## config.mk

```make
export PLATFORM = asap7
export DESIGN_NAME = control_fetch
export DESIGN_NICKNAME = d
export VERILOG_FILES = /design/src/rtl/control_fetch.sv
export SDC_FILE = /design/constraint.sdc
export NUM_CORES = 1
export LEC_CHECK = 0
export ABC_AREA = 1
export ABC_CLOCK_PERIOD_IN_PS = 250
export BUFFER_PORTS_ARGS = -buffer_cell BUFx2_ASAP7_75t_R
export CAP_MARGIN = 20
export CORE_UTILIZATION = 49
export CORNER = TC
export DETAILED_ROUTE_END_ITERATION = 16
export PLACE_DENSITY_LB_ADDON = 0.15
export SYNTH_ARGS = -nofsm -noshare
export SYNTH_HDL_FRONTEND = slang
export SYNTH_SLANG_ARGS = --single-unit
```

## constraint.sdc

```tcl
# times in ps, capacitances in fF
create_clock -name clk -period 250 [get_ports clk]
set_clock_uncertainty 10 [all_clocks]
set_input_delay 62.5 -clock clk [delete_from_list [all_inputs] [get_ports clk]]
set_output_delay 62.5 -clock clk [all_outputs]
set_load 1 [all_outputs]
```

## src/rtl/control_fetch.sv

```systemverilog
// Instruction-fetch sequencer: jumps the PC to an algorithm base, fills the ROM, then free-runs
// until HALT or abort. Optional watchdog enabled by defining CONTROL_FETCH_WDT_EN.
module control_fetch #(
  parameter logic [3:0]  HALT_OPCODE = 4'hF,
  parameter int unsigned CNT_W       = 10,
  parameter int unsigned MAX_INSTR   = 1000
) (
  input  logic             clk,
  input  logic             rst_n,
  input  logic             start,
  input  logic [2:0]       alg_sel,
  input  logic             stall,
  input  logic             abort,
  input  logic [3:0]       opcode,
  output logic [2:0]       sel_dir,
  output logic             sel_pc,
  output logic             if_en,
  output logic             instr_valid,
  output logic             busy,
  output logic             done,
  output logic             error,
  output logic [CNT_W-1:0] instr_count
);

  typedef enum logic [2:0] {StIdle, StJump, StFill, StRun, StDone} state_e;

  state_e           state_q;
  logic [2:0]       sel_dir_q;
  logic             sel_pc_q;
  logic             busy_q;
  logic             done_q;
  logic             error_q;
  logic [CNT_W-1:0] count_q;
  logic             wdt_hit;

  // if_en and instr_valid must react to stall/abort/opcode in the same cycle.
  always_comb begin
    if_en       = 1'b0;
    instr_valid = 1'b0;
    case (state_q)
      StJump, StFill: if_en = ~abort;
      StRun: begin
        if (!abort && !stall && (opcode != HALT_OPCODE)) begin
          if_en       = 1'b1;
          instr_valid = 1'b1;
        end
      end
      default: ;
    endcase
  end

`ifdef CONTROL_FETCH_WDT_EN
  assign wdt_hit = instr_valid && (count_q == CNT_W'(MAX_INSTR - 1));
`else
  logic [31:0] unused_max_instr;
  assign unused_max_instr = 32'(MAX_INSTR);
  assign wdt_hit          = 1'b0;
`endif

  always_ff @(posedge clk or negedge rst_n) begin
    if (!rst_n) begin
      state_q   <= StIdle;
      sel_dir_q <= '0;
      sel_pc_q  <= 1'b0;
      busy_q    <= 1'b0;
      done_q    <= 1'b0;
      error_q   <= 1'b0;
      count_q   <= '0;
    end else begin
      sel_pc_q <= 1'b0;
      done_q   <= 1'b0;
      case (state_q)
        StIdle: begin
          if (start) begin
            sel_dir_q <= alg_sel;
            count_q   <= '0;
            error_q   <= 1'b0;
            busy_q    <= 1'b1;
            sel_pc_q  <= 1'b1;
            state_q   <= StJump;
          end
        end
        StJump, StFill: begin
          if (abort) begin
            done_q  <= 1'b1;
            state_q <= StDone;
          end else begin
            state_q <= (state_q == StJump) ? StFill : StRun;
          end
        end
        StRun: begin
          if (abort) begin
            done_q  <= 1'b1;
            state_q <= StDone;
          end else if (!stall) begin
            if (opcode == HALT_OPCODE) begin
              done_q  <= 1'b1;
              state_q <= StDone;
            end else begin
              count_q <= count_q + 1'b1;
              if (wdt_hit) begin
                error_q <= 1'b1;
                done_q  <= 1'b1;
                state_q <= StDone;
              end
            end
          end
        end
        StDone: begin
          busy_q  <= 1'b0;
          state_q <= StIdle;
        end
        default: state_q <= StIdle;
      endcase
    end
  end

  assign sel_dir     = sel_dir_q;
  assign sel_pc      = sel_pc_q;
  assign busy        = busy_q;
  assign done        = done_q;
  assign error       = error_q;
  assign instr_count = count_q;

endmodule

```

* Yosys cells after proc, flatten, opt, wreduce, memory -nomap -nowiden
Cells that the tools add are included.
Cells by class: reductions and logical operators 12, equality and inequality tests 12, bitwise operators 1, $add $sub $neg 1, muxes and demuxes 24
Operators by type and width (count):
- 10-bit 2-to-1 mux | 4
- 10-bit case mux with 2 select lines | 1
- 3-bit 2-to-1 mux | 5
- 10-bit by 1-bit adder with 10-bit output, second input constant | 1
- 1-bit 2-to-1 mux | 10
- 3-bit case mux with 3 select lines | 1
- 2-bit != test, second input constant | 4
- 3-bit by 2-bit equality test with 1-bit output, second input constant | 2
- 3-bit != test, second input constant | 2
- 1-bit case mux with 2 select lines | 3
- 5-bit AND reduction | 1
- 4-bit equality test, second input constant | 1
- 4-bit != test, second input constant | 1
- 2-bit AND reduction | 2
- 2-bit nonzero test | 2
- 3-bit by 1-bit equality test with 1-bit output, second input constant | 1
- 3-bit equality test, second input constant | 1
- 3-bit logical NOT | 1
- 3-bit AND reduction | 1
- 1-bit logical AND | 2
- 1-bit logical NOT | 2
- 2-bit OR reduction | 1
- 1-bit NOT | 1
Storage, ports and cells: word-level logic and storage cells 56, bits in registers 19, input bits 12, output and inout port bits 19

* Logic depth before layout (Yosys ltp)
word-level depth 5, gate-level depth with buffers 7, gate-level depth less buffers 6

* Worst setup path after synthesis
No wires, ideal clock.
path type reg-to-output, start point reg state_q[0], end point out if_en, required time 177.5 ps, data arrival time 187.5 ps, slack -10.0 ps, buffers on the path 0, stages on the path, launching flop included 6, path through DFFASRHQNx1 -> NOR2x2 -> NAND3x1 -> NOR2x2 -> INVx2 -> NAND2x1
Between the ends: cells in the longest elaborated chain, start to end 3, elaborated cells between the ends (all ways) 5, those cells by class 3 x eq/ne; 1 x mux; 1 x reduce/logical
Ends and longest elaborated chain:
- start, declared | line 27 | state_e state_q;
- start signal, assigned | line 62 | state_q <= StIdle;
- start signal, assigned | line 80 | state_q <= StJump;
- start signal, assigned | line 86 | state_q <= StDone;
- 3-bit by 1-bit equality test with 1-bit output or 3-bit by 2-bit equality test with 1-bit output (tied branches) | line 40 | case (state_q)
- 2-bit OR reduction | line 40
- 1-bit case mux with 2 select lines (*) | line 40
- end, declared | line 17 | output logic if_en,
Every way passes the cells marked *; elsewhere a longest branch is shown, timed or not.

* Worst setup path after layout
start point reg state_q[1], end point out if_en
The elaborated chain is that of the path after synthesis.

==> results.json <==
{
  "cp-end-kind": "output port",
  "cts-root-buf": "BUFx2",
  "clock_sinks": 19,
  "coreArea_um2": 33.4,
  "timing.rr.start": "state_q[1]$_DFFE_PN0P_",
  "critPathKind": "reg2out",
  "synth_area_um2": 17.4,
  "setup_slack_ps": -62.7,
  "synth.avg_cell_area_um2": 0.138,
  "total_power_uw": 413,
  "reg2regPathDepth": 8,
  "layout_common_cells": "32 x BUFx3, 30 x BUFx2, 24 x INVx1",
  "wl_m2_um": 119,
  "setup_viol": 12,
  "rows": 21,
  "r2r_end": "instr_count[7]$_DFFE_PN0P_",
  "synth_compound_area_share_pct": 16.8,
  "grt_pass1_vias": 1312,
  "yosysUniqueCellTypes": 27,
  "numPortBuffers": 29,
  "grt_max_degree": 20,
  "drt_wl_total_um": 325,
  "synth_top_area_share_pct": 41.3,
  "failed_checks": "setup timing",
  "rsz0062_at_grt": "true",
  "ir_drop_v": 0.0139,
  "crit_path_max_fanout": 3,
  "overflow": 0,
  "synthAdderAreaFrac_pct": 0,
  "cts_tree": "built",
  "slew_viol_final": 0,
  "netlist_top_cells_area": "DFFASRHQNx1 41%, NAND2x1 7.5%, OAI21x1 6.7%",
  "fp.dieArea_um2": 63.4,
  "leakage_uw": 0.0215,
  "nFillCells": 174,
  "num_vias": 1299,
  "fin_crit_sh_pct": 125,
  "holdBufCountCts": 0,
  "wl_m4_um": 26,
  "clock_latency_ps": 46,
  "grt_pass1_wl_um": 540,
  "drc": 0,
  "reg2reg_slack_ps": -15,
  "vias_per_cell": 5.15,
  "yosys_register_bits": 19,
  "required_ps": 178,
  "hold_class": "in2async",
  "cts_buffers": 3,
  "cap_violations": 0,
  "die_x_um": 7.96,
  "antenna_cells": 0,
  "htree_levels": 1,
  "nets": 223,
  "yosys.area_share.xor_xnor_pct": 4.60,
  "arrival_ps": 240,
  "fin_util_pct": 75.9,
  "final_layout_size_suffix_gt1_share_pct": 43.3,
  "hold_viol": 0,
  "gp_congestion": 0.494,
  "ant_nets": 0,
  "dr.pass1.iters": 2,
  "clkTransAtPathRegs_ps": 33,
  "yosys.area.top_type": "DFFASRHQNx1",
  "wire_per_inst_um": 1.29,
  "synth_comb_area_leader": "simple AND/OR/NAND/NOR gates",
  "relSlewSlack_pct": 72.3,
  "status": "finished, violations left",
  "drt_iter0_markers": 13,
  "die_height_um": 7.96,
  "tightest_slew_ps": 88.6,
  "layout_commonest_cell": "BUFx3",
  "start_util_pct": 52.2,
  "synth-simple-area-share_pct": 28.3,
  "track_usage_pct": 6.88,
  "fmax_mhz": 3200,
  "cts_buffer_depth": 2,
  "wl_m3_um": 163,
  "syn-instance-count": 126,
  "dp_hpwl_um": 260,
  "yosysSeqAreaShare_pct": 41.3,
  "start_kind": "flip-flop",
  "syn_to_final_growth_pct": 45.4,
  "yosys_warnings": 1,
  "period_needed_ps": 313,
  "powerDensity_nw_per_um2": 16300,
  "io-pin-count": 31
}
sequential cells by signal (all words and copies together), names as in the netlist:
name         cells
instr_count     10
sel_dir          3
sel_pc           1
done             1
busy             1
state_q          3
final cells by class:
cell class | instances | area (um2) | area share, %
tie cells | 20 | 0.875 | 3.45
multi-input cells | 77 | 8.85 | 34.9
well taps | 42 | 1.22 | 4.84
flip-flops and latches | 19 | 7.20 | 28.4
repair buffers | 64 | 5.50 | 21.7
inverters | 26 | 1.25 | 4.95
clock buffers | 4 | 0.423 | 1.67
power breakdown:
group | internal [uW] | switching (uW)
logic | 123 | 114
clock network | 29.1 | 27.9
registers | 97.6 | 21.0
worst max-delay path, stage by stage (launching register included):
cell and delay, ps:
DFFASRHQNx1 85, BUFx3 30, OAI21x1 12, OR3x1 35, NAND2x1 13, BUFx3 18
worst max path at each step:
stage | start | to | slack, ps | cells after the start
floorplan | state_q[0]$_DFFE_PN0P_ | if_en | -10 | 5
global placement | state_q[0]$_DFFE_PN0P_ | if_en | -8 | 5
detailed placement | state_q[0]$_DFFE_PN0P_ | if_en | -12 | 5
CTS | state_q[1]$_DFFE_PN0P_ | if_en | -62 | 5
global route | state_q[1]$_DFFE_PN0P_ | if_en | -71 | 5
finish | state_q[1]$_DFFE_PN0P_ | if_en | -63 | 5
synthesized netlist by cell type:
| master | instances |
|---|---|
| NOR2x1 | 13 |
| BUFx2 | 1 |
| BUFx6f | 1 |
| OA21x2 | 1 |
| NOR2x2 | 4 |
| AND4x2 | 2 |
| AO21x1 | 7 |
| NOR3x2 | 1 |
| NAND2x2 | 2 |
| NOR3x1 | 1 |
| OR2x2 | 1 |
| INVx8 | 1 |
| OAI22x1 | 3 |
| TIEHIx1 | 1 |
| NAND2x1 | 15 |
| TIELOx1 | 1 |
| OAI21x1 | 10 |
| AOI22x1 | 1 |
| XOR2x2 | 4 |
| AND2x2 | 3 |
| XNOR2x2 | 1 |
| DFFASRHQNx1 | 19 |
| AOI21x1 | 4 |
| INVx2 | 1 |
| INVx1 | 24 |
| OR3x1 | 1 |
| NAND3x1 | 3 |
timing repair:
item / in CTS / in global routing
endpoints found under the setup margin: 12 / 16
gates resized for setup: 5 / 2
hold endpoints to repair: 0 / 0
setup buffers: 6 / 8
pin swaps: 8 / 9
through the flow:
step | setup WS (ps) | std cells | hold WS [ps] | area [um2] | TNS (ps)
after floorplan | -9.98 | 144 | 31.3 | 18.2 | -16.4
after global placement | -7.85 | 236 | 47.7 | 23.5 | -14.1
after detailed placement | -11.8 | 236 | 47.7 | 23.5 | -33.3
after CTS | -62.4 | 245 | 11.2 | 24.6 | -246
after global routing | -70.5 | 252 | 9.69 | 25.3 | -331
final | -62.7 | 252 | 9.09 | 25.3 | -226
routing by layer:
layer	track usage, %	share of wire [%]	up-vias
M7	0	0	-
M6	0	0	0
M5	2.55	4.9	0
M4	2.73	8.0	18
M3	14.2	50	57
M2	14.2	37	691
M1	-	-	533
cell families after synthesis:
family          Yosys count
xor+xnor                  5
flops                    19
other cells               2
simple gates             46
compound gates           26
buf+inv                  28
Note: power is estimated with default switching activity, not from simulation.
